File: src/rtl/uart_cmd_ctrl.sv
// uart_cmd_ctrl: merges UART and board button pulses, owns UART switch toggles and, with
// UART_ECHO_EN defined, echoes each accepted UART command through a small FIFO and TX handshake.
module uart_cmd_ctrl #(
   parameter int FIFO_DEPTH = 4
) (
   input  logic       clk,
   input  logic       rst,
   input  logic       uart_btn_r,
   input  logic       uart_btn_l,
   input  logic       uart_btn_u,
   input  logic       uart_btn_d,
   input  logic       uart_sw_mode,
   input  logic       uart_sw_sel_mode,
   input  logic       uart_sw_sel_display,
   input  logic       brd_btn_r,
   input  logic       brd_btn_l,
   input  logic       brd_btn_u,
   input  logic       brd_btn_d,
   input  logic [2:0] brd_sw,
   input  logic       tx_busy,
   output logic       btn_r,
   output logic       btn_l,
   output logic       btn_u,
   output logic       btn_d,
   output logic       sw_mode,
   output logic       sw_sel_mode,
   output logic       sw_sel_display,
   output logic       tx_start,
   output logic [7:0] tx_data
);
   logic [3:0] brd, uart, brd_pick, uart_pick, bus_d, bus_q, pend_d, pend_q;
   logic [2:0] tog_d, tog_q, sw_d, sw_q, uart_sw;
   logic       merged, uart_acc, store;

   // Buses are one-hot with bit 0 = r (highest priority) .. bit 3 = d; lowest set bit wins.
   always_comb begin
      brd       = {brd_btn_d, brd_btn_u, brd_btn_l, brd_btn_r};
      uart      = {uart_btn_d, uart_btn_u, uart_btn_l, uart_btn_r};
      uart_sw   = {uart_sw_sel_display, uart_sw_sel_mode, uart_sw_mode};
      brd_pick  = brd & (~brd + 4'd1);
      uart_pick = uart & (~uart + 4'd1);
      merged    = |(brd_pick & uart_pick);
      uart_acc  = |uart_pick && (merged || !(|pend_q));
      store     = |uart_pick && !merged && |brd_pick && !(|pend_q);
      bus_d     = |brd_pick ? brd_pick : (|pend_q ? pend_q : uart_pick);
      pend_d    = store ? uart_pick : (|brd_pick ? pend_q : 4'b0000);
      tog_d     = tog_q ^ uart_sw;
      sw_d      = brd_sw ^ tog_q;
   end

   always_ff @(posedge clk or posedge rst) begin
      if (rst) begin
         bus_q  <= '0;
         pend_q <= '0;
         tog_q  <= '0;
         sw_q   <= '0;
      end else begin
         bus_q  <= bus_d;
         pend_q <= pend_d;
         tog_q  <= tog_d;
         sw_q   <= sw_d;
      end
   end

   assign {btn_d, btn_u, btn_l, btn_r}          = bus_q;
   assign {sw_sel_display, sw_sel_mode, sw_mode} = sw_q;

`ifdef UART_ECHO_EN
   localparam int AW = (FIFO_DEPTH > 1) ? $clog2(FIFO_DEPTH) : 1;
   localparam logic [AW:0] FULL = (AW+1)'(FIFO_DEPTH);
   typedef enum logic [1:0] {IDLE, START, WAIT_BUSY, WAIT_DONE} state_t;
   state_t        state_d, state_q;
   logic [2:0]    mem_q [FIFO_DEPTH];
   logic [AW-1:0] wp_q, rp_q;
   logic [AW:0]   cnt_q;
   logic [2:0]    code;
   logic [7:0]    data_d, data_q;
   logic          push_req, push, pop;

   function automatic logic [7:0] ascii(input logic [2:0] c);
      case (c)
         3'd0:    return 8'h72;
         3'd1:    return 8'h6C;
         3'd2:    return 8'h75;
         3'd3:    return 8'h64;
         3'd4:    return 8'h30;
         3'd5:    return 8'h31;
         default: return 8'h32;
      endcase
   endfunction

   // Only the first accepted command of a cycle is echoed: button, then toggles by index.
   always_comb begin
      code     = uart_acc ? {1'b0, uart_pick[3] | uart_pick[2], uart_pick[3] | uart_pick[1]} :
                 uart_sw_mode ? 3'd4 : uart_sw_sel_mode ? 3'd5 : 3'd6;
      push_req = uart_acc | (|uart_sw);
      pop      = state_q == IDLE && cnt_q != '0 && !tx_busy;
      push     = push_req && (cnt_q != FULL || pop);
      state_d  = state_q;
      data_d   = data_q;
      case (state_q)
         IDLE: if (pop) begin
            state_d = START;
            data_d  = ascii(mem_q[rp_q]);
         end
         START:     state_d = WAIT_BUSY;
         WAIT_BUSY: state_d = tx_busy ? WAIT_DONE : WAIT_BUSY;
         default:   state_d = tx_busy ? WAIT_DONE : IDLE;
      endcase
   end

   always_ff @(posedge clk) begin
      if (push) mem_q[wp_q] <= code;
   end

   always_ff @(posedge clk or posedge rst) begin
      if (rst) begin
         state_q <= IDLE;
         data_q  <= '0;
         wp_q    <= '0;
         rp_q    <= '0;
         cnt_q   <= '0;
      end else begin
         state_q <= state_d;
         data_q  <= data_d;
         wp_q    <= wp_q + AW'(push);
         rp_q    <= rp_q + AW'(pop);
         cnt_q   <= cnt_q + (AW+1)'(push) - (AW+1)'(pop);
      end
   end

   assign tx_start = state_q == START;
   assign tx_data  = data_q;
`else
   logic unused_ok;
   assign unused_ok = ^{tx_busy, uart_acc};
   assign tx_start  = 1'b0;
   assign tx_data   = 8'h00;
`endif
endmodule

File: config.mk
export PLATFORM = asap7
export DESIGN_NAME = uart_cmd_ctrl
export DESIGN_NICKNAME = d
export VERILOG_FILES = /design/src/rtl/uart_cmd_ctrl.sv
export SDC_FILE = /design/constraint.sdc
export NUM_CORES = 1
export LEC_CHECK = 0
export BUFFER_PORTS_ARGS = -buffer_cell BUFx2_ASAP7_75t_R
export CORE_ASPECT_RATIO = 2
export CORE_UTILIZATION = 30
export CORNER = WC
export CTS_CLUSTER_SIZE = 30
export DETAILED_ROUTE_END_ITERATION = 6
export HOLD_SLACK_MARGIN = 10.0
export PLACE_DENSITY = 0.56
export SLEW_MARGIN = 5
export SYNTH_ARGS = -nofsm -noshare
export SYNTH_HDL_FRONTEND = slang
export SYNTH_SLANG_ARGS = --single-unit
File: constraint.sdc
# times in ps, capacitances in fF
create_clock -name clk -period 565 [get_ports clk]
set_input_delay 28.25 -clock clk [delete_from_list [all_inputs] [get_ports clk]]
set_output_delay 28.25 -clock clk [all_outputs]
set_load 2 [all_outputs]
==> qor.log, run 1 <==
qor: outcome.outcome finished clean
qor: finish.final_nets 146
qor: pwr.seqPwrFrac 43.9%
qor: floorplan.die_h 10.6 um
qor: synthesis.synth_cell_type_count 24
qor: cts.ctsHoldBuffers 11
qor: routing.drt_iter0_markers 4
qor: sta.hold_viol_final 0
qor: synthesis.largest_family_of_logic_cells_by_synthesized_area buffers and inverters
qor: synthesis.post_synthesis_instance_total 84
qor: routing.route.detailed.drc 0
qor: synthesis.synth_xor_xnor_area_share 8.58%
qor: synthesis.postSynthAreaPerCell 0.133 sq um
qor: routing.drt-vias-per-instance 4.15
qor: cts.clk_pin_slew 38 ps
qor: synthesis.syn_area 11.2 sq um
qor: sta.final_critical_path_setup_slack 258 ps
qor: sta.worst_margin_slew 174 ps
qor: pwr.static_power_due_to_leakage 122 nW
qor: routing.first_pass_iters 3
qor: finish.n_antenna_cell 0
qor: routing.vias 788
qor: sta.finalClockSkew 5.03 ps
qor: place.dp_slack 260 ps
qor: grt.grt_first_pass_wirelength 334 um
qor: synthesis.synth_seq_area_share 47.3%
qor: synthesis.synth_simple_gate_area_share 14.3%
qor: pwr.peakVddDrop 1.88 mV
qor: synthesis.post_synthesis_share_of_cell_area_spent_on_full_adders_half_adders_and_majority_gates 0%
qor: sta.report.final.slew_viol_count 0
qor: pwr.cell_internal_pwr 0.0611 mW
qor: grt.largest_net_degree_at_the_start_of_global_routing 15
qor: sta.fin_tns_setup 0 ps
qor: finish.finish.utilization 43.9%
qor: place.gp_congestion 0.549
qor: flow_run.drv.max_cap_violation_count 0
qor: cts.clock_latency_of_the_later_clocked_register_in_the_worst_skew_pair 61 ps
qor: finish.final_layout_size_suffix_gt1_share 39.8%
qor: synthesis.postSynthRegisterBits 14
qor: pwr.swShare 29.7%
qor: sta.achievable-frequency 3250 MHz
qor: setup_path.arrival_time_at_the_worst_endpoint 346 ps
qor: synthesis.ys.warnings.count 1
qor: routing.routed_wl 206 um
qor: sta.setup_viol 0
qor: finish.flow.area_growth_from_synthesis 39.8%
qor: grt.gr-total-overflow 0
qor: cts.htree_num_levels 1
qor: grt.global_route.usage.total 3.84%
qor: floorplan.ioPinCount 33
qor: min_path.path_type_of_the_worst_min_delay_path in2reg
qor: sta.slew-limit-headroom 45.6%
qor: floorplan.placementRows 31
qor: setup_path.worstSetupEndpointType flop
qor: finish.fillCellCount 207
qor: cts.cts_inserted_buffers 3
qor: synthesis.synth_largest_type_area_fraction 47.3%
qor: cts.tritoncts_clock_tree built
qor: floorplan.placeableCoreArea 35.7 sq um
qor: floorplan.die_w 6.32 um
qor: setup_path.critPathLaunchType flop
qor: pwr.power.share.clock 18.2%
qor: routing.postRouteAntennaNets 0
qor: pwr.power_dens_cells 5560 nW/um^2
qor: setup_path.worstSetupPathType reg2reg
qor: synthesis.post-synth-top-area-cell DFFASRHQNx1
qor: synthesis.synth.area.top_cells DFFASRHQNx1 (47%), XNOR2x2 (8.6%), INVx1 (7.4%)
qor: pwr.comb_power_share 37.9%
qor: cts.clk_root_buffer_cell BUFx2
qor: routing.wl_per_cell 1.08 um
qor: floorplan.start_util 31.4%
qor: cts.cts_post_setup_buffers_inserted 0
qor: setup_path.critical_path_required 604 ps
qor: pwr.netSwitchingPower 0.0259 mW
qor: place.place.port_buffers 22
qor: place.dp_hpwl 172 um
qor: synthesis.synth_compound_gate_area_share 12.1%
qor: cts.clock_sink_count 14
qor: setup_path.critical_path.max_fanout 6
qor: grt.first_global_vias 843
qor: sta.min_clock_period_post_route 307 ps
qor: sta.grt_setup_unrepaired no
qor: cts.cts_resized 0
qor: sta.ratio_of_final_minimum_period_to_clock_period 54.4%
qor: cts.clock_path_buffers 2
qor: floorplan.floorplan.die_area 67.3 sq um
power by group through the flow:
stage | Sequential (mW) | Combinational [mW] | Clock [mW]
after floorplan | 0.0383 | 0.0287 | 0
after CTS | 0.0385 | 0.0332 | 0.0160
final | 0.0383 | 0.0331 | 0.0158
after global placement | 0.0388 | 0.0319 | 0
after global routing | 0.0388 | 0.0346 | 0.0170
after detailed placement | 0.0391 | 0.0320 | 0
Yosys cell counts:
library cell and count:
INVx1 19, NAND2x1 2, OR3x2 1, DFFASRHQNx1 14
OR2x2 1, NOR2x1 2, AND5x1 2, OR5x1 1
BUFx2 11, AND4x1 2, OR4x1 1, OR4x2 1
OA211x2 1, AO32x1 4, AO21x1 5, AND3x1 1
BUFx3 3, TIEHIx1 1, OA21x2 2, XNOR2x2 6
OR2x4 1, AO22x1 1, AND2x2 1, TIELOx1 1
cells in the final DEF, fill, tap and decap left out, types with 2 or more instances in the layout:
cell type / count
XNOR2x2: 6
NOR2x1: 2
DFFASRHQNx1: 14
TIEHIx1: 14
AO32x1: 4
BUFx2: 36
TIELOx1: 9
AO21x1: 5
AND5x1: 2
INVx1: 19
OA21x2: 2
AND4x1: 2
NAND2x1: 2
registers in the layout (all words and copies together), names as in the netlist:
register / cells
bus_q: 4
pend_q: 4
sw_q: 3
tog_q: 3
logic make-up after synthesis:
| logic type | after synthesis |
|---|---|
| AND/OR/NAND/NOR | 16 |
| XOR/XNOR | 6 |
| AO/OA/AOI/OAI | 13 |
| flip-flops | 14 |
| buffers and inverters | 33 |
| other | 2 |
layout make-up:
class | count | area [sq um] | share of cell area [%]
Timing Repair Buffer | 33 | 2.41 | 15.3
Multi-Input combinational cell | 35 | 3.92 | 25.0
Sequential cell | 14 | 5.31 | 33.9
Clock buffer | 4 | 0.394 | 2.51
Tie cell | 23 | 1.01 | 6.42
Tap cell | 62 | 1.81 | 11.5
Inverter | 19 | 0.831 | 5.30
worst max-delay path: stages (launching register included):
cell and delay [ps]:
DFFASRHQNx1 97, AND4x1 74, AND5x1 73, AO32x1 40
final timing paths:
path / start / endpoint / slack, ps / depth (start not counted)
min: brd_btn_d / bus_q[1]$_DFF_PP0_ / 17 / 3
min in group asynchronous: rst / pend_q[3]$_DFFE_PP0P_ / 28 / 3
max: pend_q[2]$_DFFE_PP0P_ / pend_q[3]$_DFFE_PP0P_ / 258 / 3
min reg2reg: pend_q[3]$_DFFE_PP0P_ / pend_q[3]$_DFFE_PP0P_ / 108 / 2
max in group asynchronous: rst / sw_q[0]$_DFF_PP0_ / 494 / 3
max reg2reg: pend_q[2]$_DFFE_PP0P_ / pend_q[3]$_DFFE_PP0P_ / 258 / 3
through the flow:
step,cells,area [sq um],hold WS (ps),power (mW)
floorplan,105,12.1,34.9,0.0671
global placement,175,14.5,74.2,0.0707
detailed placement,175,14.5,74.7,0.0711
CTS,190,15.7,15.9,0.0876
global route,190,15.7,14.2,0.0905
finish,190,15.7,17.3,0.0872
routing by layer:
| layer | vias to the layer above | wire [um] | part of all wire, % | global-route usage (%) |
|---|---|---|---|---|
| M7 | - | 0 | 0 | 0 |
| M6 | 0 | 0 | 0 | 0 |
| M3 | 41 | 117 | 57 | 9.33 |
| M2 | 410 | 62 | 30 | 5.71 |
| M1 | 323 | - | - | - |
| M4 | 14 | 12 | 5.8 | 1.16 |
| M5 | 0 | 12 | 5.8 | 2.25 |
(Power assumes the default switching activity.)
==> run 2, diff against run 1 <==
--- a/config.mk
+++ b/config.mk
@@ -12,7 +12,7 @@
 export CTS_CLUSTER_SIZE = 30
 export DETAILED_ROUTE_END_ITERATION = 6
 export HOLD_SLACK_MARGIN = 10.0
-export PLACE_DENSITY = 0.56
+export PLACE_DENSITY = 0.58
 export SLEW_MARGIN = 5
 export SYNTH_ARGS = -nofsm -noshare
 export SYNTH_HDL_FRONTEND = slang
==> constraint.sdc (replaced) <==
# times in ps, capacitances in fF
create_clock -name clk -period 270 [get_ports clk]
set_input_delay 13.5 -clock clk [delete_from_list [all_inputs] [get_ports clk]]
set_output_delay 13.5 -clock clk [all_outputs]
set_load 2 [all_outputs]
==> qor.log, run 2 (synthesized netlist as in run 1, its figures left out) <==
qor: cts.clock_sink_count 14
qor: pwr.netSwitchingPower 0.0579 mW
qor: setup_path.cp_slowest_cell DFFASRHQNx1
qor: place.place.port_buffers 22
qor: place.gp_congestion 0.532
qor: sta.grt_setup_unrepaired yes
qor: pwr.swShare 29.2%
qor: finish.largest_regs bus_q x4, pend_q x4
qor: routing.postRouteAntennaNets 0
qor: routing.wl_per_cell 1.01 um
qor: routing.m4WireLength 11 um
qor: cts.clk_root_buffer_cell BUFx2
qor: finish.layout_commonest_cell BUFx2
qor: finish.n_antenna_cell 0
qor: routing.vias 841
qor: pwr.power.share.clock 16.8%
qor: cts.cts_inserted_buffers 3
qor: floorplan.start_util 31.4%
qor: place.dp_hpwl 180 um
qor: cts.clock_latency_of_the_later_clocked_register_in_the_worst_skew_pair 62 ps
qor: sta.ratio_of_final_minimum_period_to_clock_period 107%
qor: grt.gr-total-overflow 0
qor: sta.fin_worst_hold_slack 12.5 ps
qor: flow_run.drv.max_cap_violation_count 0
qor: finish.flow.area_growth_from_synthesis 51.1%
qor: pwr.static_power_due_to_leakage 141 nW
qor: routing.first_pass_iters 2
qor: routing.drt-vias-per-instance 4.12
qor: setup_path.crit_path_max_incr_delay 93 ps
qor: routing.drt-m2-wl 62 um
qor: setup_path.critPathLaunchType flop
qor: grt.grt_first_pass_wirelength 352 um
qor: cts.clock_path_buffers 2
qor: floorplan.die_h 10.6 um
qor: floorplan.ioPinCount 33
qor: setup_path.arrival_time_at_the_worst_endpoint 321 ps
qor: cts.htree_num_levels 1
qor: routing.route.detailed.drc 0
qor: setup_path.critical_path_required 304 ps
qor: floorplan.placementRows 31
qor: outcome.violated_checks setup timing
qor: finish.final_nets 160
qor: finish.layout.cells.most_common_list BUFx2 (47), INVx1 (18), DFFASRHQNx1 (14), TIEHIx1 (14), TIELOx1 (9)
qor: sta.slew-limit-headroom 44.8%
qor: finish.post_layout_nonfiller_instances 204
qor: sta.finalClockSkew 5.05 ps
qor: grt.largest_net_degree_at_the_start_of_global_routing 15
qor: setup_path.worstSetupPathType reg2reg
qor: sta.setup_viol 4
qor: routing.drt_iter0_markers 25
qor: sta.worst_margin_slew 177 ps
qor: routing.routed-wl-m3 114 um
qor: setup_path.worstSetupEndpointType flop
qor: pwr.peakVddDrop 3.99 mV
qor: min_path.path_type_of_the_worst_min_delay_path in2reg
qor: routing.routed_wl 207 um
qor: floorplan.die_w 6.32 um
qor: sta.fin_tns_setup -62.5 ps
qor: sta.achievable-frequency 3480 MHz
qor: grt.global_route.usage.total 4.07%
qor: grt.first_global_vias 896
qor: floorplan.placeableCoreArea 35.7 sq um
qor: cts.tritoncts_clock_tree built
qor: routing.highest-signal-layer M5
qor: outcome.outcome finished, violations left
qor: pwr.power_dens_cells 11700 nW/um^2
qor: pwr.cell_internal_pwr 0.140 mW
qor: sta.report.final.slew_viol_count 0
qor: cts.clk_pin_slew 39 ps
qor: floorplan.floorplan.die_area 67.3 sq um
qor: pwr.comb_power_share 42.9%
qor: setup_path.critical_path.cell_chain AND4x2, AND5x2, AO32x1
qor: sta.final_critical_path_setup_slack -17.6 ps
qor: finish.final_layout_size_suffix_gt1_share 47.9%
qor: sta.hold_viol_final 0
qor: pwr.seqPwrFrac 40.3%
qor: sta.min_clock_period_post_route 288 ps
qor: setup_path.critical_path.max_fanout 6
qor: place.placedCellCount 184
qor: pwr.pwr_total 0.198 mW
qor: finish.finish.utilization 47.4%
## run 2: cell types whose count changed in the layout (fill, tap and decap cells not counted)
cell / delta
INVx2: +1
BUFx3: +3
BUFx2: +11
AND5x1: -1
AND4x1: -1
INVx1: -1
AND4x2: +1
AND5x2: +1
## run 2: stage by stage
stage                     setup slack (ps)  area, sq um
after floorplan                      -24.2         12.3
after global placement               -9.24         15.3
after detailed placement             -13.3         15.3
after CTS                            -17.1         16.5
after global routing                 -24.1         16.9
final                                -17.6         16.9
## run 2: power by group through the flow
stage | Combinational (mW) | Sequential [mW] | Clock (mW)
2_1_floorplan | 0.0618 | 0.0802 | 0
3_3_place_gp | 0.0754 | 0.0810 | 0
3_5_place_dp | 0.0761 | 0.0817 | 0
4_1_cts | 0.0796 | 0.0804 | 0.0338
5_1_grt | 0.0892 | 0.0813 | 0.0353
6_report | 0.0852 | 0.0799 | 0.0333
## run 2: worst paths after layout
| check | start | end | slack, ps | depth (start not counted) |
|---|---|---|---|---|
| worst min register to register | tog_q[1]$_DFF_PP0_ | sw_q[1]$_DFF_PP0_ | 123 | 1 |
| worst min-delay path | uart_sw_sel_mode | tog_q[1]$_DFF_PP0_ | 12 | 3 |
| worst max-delay path | pend_q[1]$_DFFE_PP0P_ | pend_q[0]$_DFFE_PP0P_ | -18 | 3 |
| worst max register to register | pend_q[1]$_DFFE_PP0P_ | pend_q[0]$_DFFE_PP0P_ | -18 | 3 |
| max in group asynchronous | rst | bus_q[2]$_DFF_PP0_ | 213 | 3 |
| min in group asynchronous | rst | sw_q[0]$_DFF_PP0_ | 14 | 3 |
## run 2: area by class of cell
class / count / area (sq um)
clock buffers: 4 / 0.394
well taps: 62 / 1.81
fillers: 210 / 18.8
repair buffers: 47 / 3.47
multi-input cells: 35 / 4.11
flip-flops and latches: 14 / 5.31
tie cells: 23 / 1.01
inverters: 19 / 0.846
## run 2: worst max-delay path, delay by kind of cell (launching register included)
kind,cells,cell delay (ps)
AND/OR/NAND/NOR,2,128
AO/OA/AOI/OAI,1,38
flip-flops,1,93
## run 2: repair_timing
| item | CTS | global route |
|---|---|---|
| endpoints found under the hold margin | 26 | 3 |
| endpoints found under the setup margin | 4 | 6 |
| pin swaps | 3 | 3 |
| resized for setup | 0 | 4 |
| setup buffers | 1 | 3 |
| hold buffers | 10 | 3 |
## run 2: per-layer routing
| metal | GRT usage (%) | up-vias |
|---|---|---|
| M7 | 0 | - |
| M6 | 0 | 0 |
| M5 | 3.06 | 0 |
| M4 | 0.914 | 18 |
| M3 | 9.52 | 36 |
| M2 | 6.20 | 436 |
| M1 | - | 351 |
==> run 3, diff against run 2 <==
--- a/config.mk
+++ b/config.mk
@@ -12,7 +12,7 @@
 export CTS_CLUSTER_SIZE = 30
 export DETAILED_ROUTE_END_ITERATION = 6
 export HOLD_SLACK_MARGIN = 10.0
-export PLACE_DENSITY = 0.58
+export PLACE_DENSITY = 0.56
 export SLEW_MARGIN = 5
 export SYNTH_ARGS = -nofsm -noshare
 export SYNTH_HDL_FRONTEND = slang
==> qor.log, run 3 (synthesized netlist as in run 1, its figures left out) <==
qor: outcome.outcome finished, violations left
qor: outcome.violated_checks setup timing
qor: grt.global_route.usage.m4 0.974%
qor: cts.clock_latency_of_the_later_clocked_register_in_the_worst_skew_pair 59 ps
qor: place.dp_hpwl 178 um
qor: finish.fillCellCount 199
qor: pwr.pwr_total 0.184 mW
qor: pwr.power_dens_cells 11300 nW/um^2
qor: routing.vias 822
qor: place.dp_slack -15.3 ps
qor: setup_path.critical_path.reg2reg.startpoint pend_q[2]$_DFFE_PP0P_
qor: finish.layout.cells.most_common_list BUFx2 (45), INVx1 (19), DFFASRHQNx1 (14), TIEHIx1 (14), TIELOx1 (9)
qor: setup_path.worstSetupStartpoint pend_q[2]$_DFFE_PP0P_
qor: routing.wl_per_cell 1.04 um
qor: grt.first_global_vias 848
qor: routing.first_pass_iters 2
qor: grt.grtUsagem3 9.06%
qor: pwr.static_power_due_to_leakage 130 nW
qor: sta.hold_viol_final 0
qor: setup_path.critical_path.max_fanout 6
qor: finish.multi_input_comb_area 4.11 sq um
qor: grt.use_m2 6.83%
qor: finish.seq_cell_area 5.31 sq um
qor: sta.slew-limit-headroom 44.5%
qor: flow_run.drv.max_cap_violation_count 0
qor: finish.largest_regs bus_q x4, pend_q x4
qor: sta.ratio_of_final_minimum_period_to_clock_period 106%
qor: cts.clock_path_buffers 2
qor: setup_path.worstSetupPathType reg2reg
qor: place.gp_congestion 0.525
qor: finish.final_layout_size_suffix_gt1_share 44.9%
qor: min_path.path_type_of_the_worst_min_delay_path in2reg
qor: floorplan.die_w 6.32 um
qor: floorplan.die_h 10.6 um
qor: floorplan.start_util 31.4%
qor: cts.cts_resized 0
qor: routing.routed_wl 206 um
qor: setup_path.critical_path.n_buffers_inverters 0
qor: cts.clock_sink_count 14
qor: cts.htree_num_levels 1
qor: floorplan.placeableCoreArea 35.7 sq um
qor: grt.global_route.usage.total 4.19%
qor: cts.clk_pin_slew 34 ps
qor: cts.cts_inserted_buffers 3
qor: finish.final_nets 155
qor: sta.fin_worst_hold_slack 15.6 ps
qor: sta.worst_margin_slew 178 ps
qor: routing.postRouteAntennaNets 0
qor: routing.drt_iter0_markers 2
qor: finish.n_antenna_cell 0
qor: floorplan.placementRows 31
qor: grt.gr-total-overflow 0
qor: setup_path.critPathLaunchType flop
qor: grt.global_route.peak_usage_layer M3
qor: sta.min_clock_period_post_route 287 ps
qor: pwr.peakVddDrop 3.29 mV
qor: sta.setup_viol 5
qor: setup_path.critical_path.cell_chain AND4x2, AND5x2, AO32x1
qor: sta.report.final.slew_viol_count 0
qor: cts.tritoncts_clock_tree built
qor: finish.post_layout_nonfiller_instances 198
qor: finish.flow.area_growth_from_synthesis 45.8%
qor: setup_path.critical_path_cell_count 3
qor: routing.route.detailed.drc 0
qor: sta.achievable-frequency 3480 MHz
qor: setup_path.crit_path_max_incr_delay 91 ps
qor: setup_path.top_delay_family_on_crit_path simple AND/OR/NAND/NOR gates
qor: setup_path.critical_path_required 301 ps
qor: finish.stdcell_area 16.3 sq um
qor: setup_path.reg2regPathDepth 3
qor: setup_path.arrival_time_at_the_worst_endpoint 319 ps
qor: place.place.port_buffers 22
qor: sta.finalClockSkew 4.09 ps
qor: sta.grt_setup_unrepaired yes
qor: floorplan.ioPinCount 33
qor: place.cell_area_placed 15.3 sq um
qor: grt.grt_first_pass_wirelength 354 um
qor: sta.final_critical_path_setup_slack -17.3 ps
qor: setup_path.cp_slowest_cell DFFASRHQNx1
qor: min_path.min_delay_path_depth 3
qor: finish.layout_commonest_cell BUFx2
qor: setup_path.worstSetupEndpointType flop
qor: grt.largest_net_degree_at_the_start_of_global_routing 15
qor: floorplan.floorplan.die_area 67.3 sq um
qor: routing.drt-vias-per-instance 4.15
qor: cts.clk_root_buffer_cell BUFx2
qor: place.placedCellCount 184
qor: min_path.holdCritStartpoint uart_sw_mode
[run 3: final cells by class]
class	count	area share [%]
sequential	14	32.5
multi-input combinational	35	25.2
timing repair buffer	42	18.7
tap	62	11.1
tie	23	6.16
inverter	19	5.08
clock buffer	3	1.34
[run 3: path summary, 6_finish.rpt]
path | slack (ps) | endpoint
hold reg to reg | 123 | tog_q[2]$_DFF_PP0_
hold / removal | 16 | tog_q[0]$_DFF_PP0_
setup reg to reg | -17 | pend_q[3]$_DFFE_PP0P_
setup / recovery | -17 | pend_q[3]$_DFFE_PP0P_
max in group asynchronous | 210 | bus_q[1]$_DFF_PP0_
min in group asynchronous | 19 | sw_q[1]$_DFF_PP0_
[run 3: metal layers]
layer,up-vias,wire (um)
M7,-,0
M6,0,0
M5,0,16
M4,17,14
M3,42,114
M2,423,61
M1,340,-
[run 3: worst reg2reg max path: cells and delay by family (launching register included)]
kind	cells	stage delay, ps
and+or+nand+nor	2	129
AOI/OAI and AO/OA	1	39
DFF	1	91
[run 3: timing repair]
action | CTS | global route
hold buffers | 9 | 0
pin swaps | 2 | 2
endpoints found under the hold margin | 25 | 0
setup buffers | 2 | 0
endpoints found under the setup margin | 4 | 6
[run 3: through the flow]
step           util (%)  TNS [ps]
2_1_floorplan         -     -74.8
3_3_place_gp       42.9     -38.6
3_5_place_dp       42.9     -54.6
4_1_cts            45.8     -60.7
5_1_grt            45.8     -91.4
6_report           45.8     -60.9
[run 3: report_power, final]
part           internal, mW  total, mW  switching [mW]
combinational        0.0483     0.0823          0.0338
clock               0.00892     0.0220          0.0131
sequential           0.0705     0.0799         0.00931
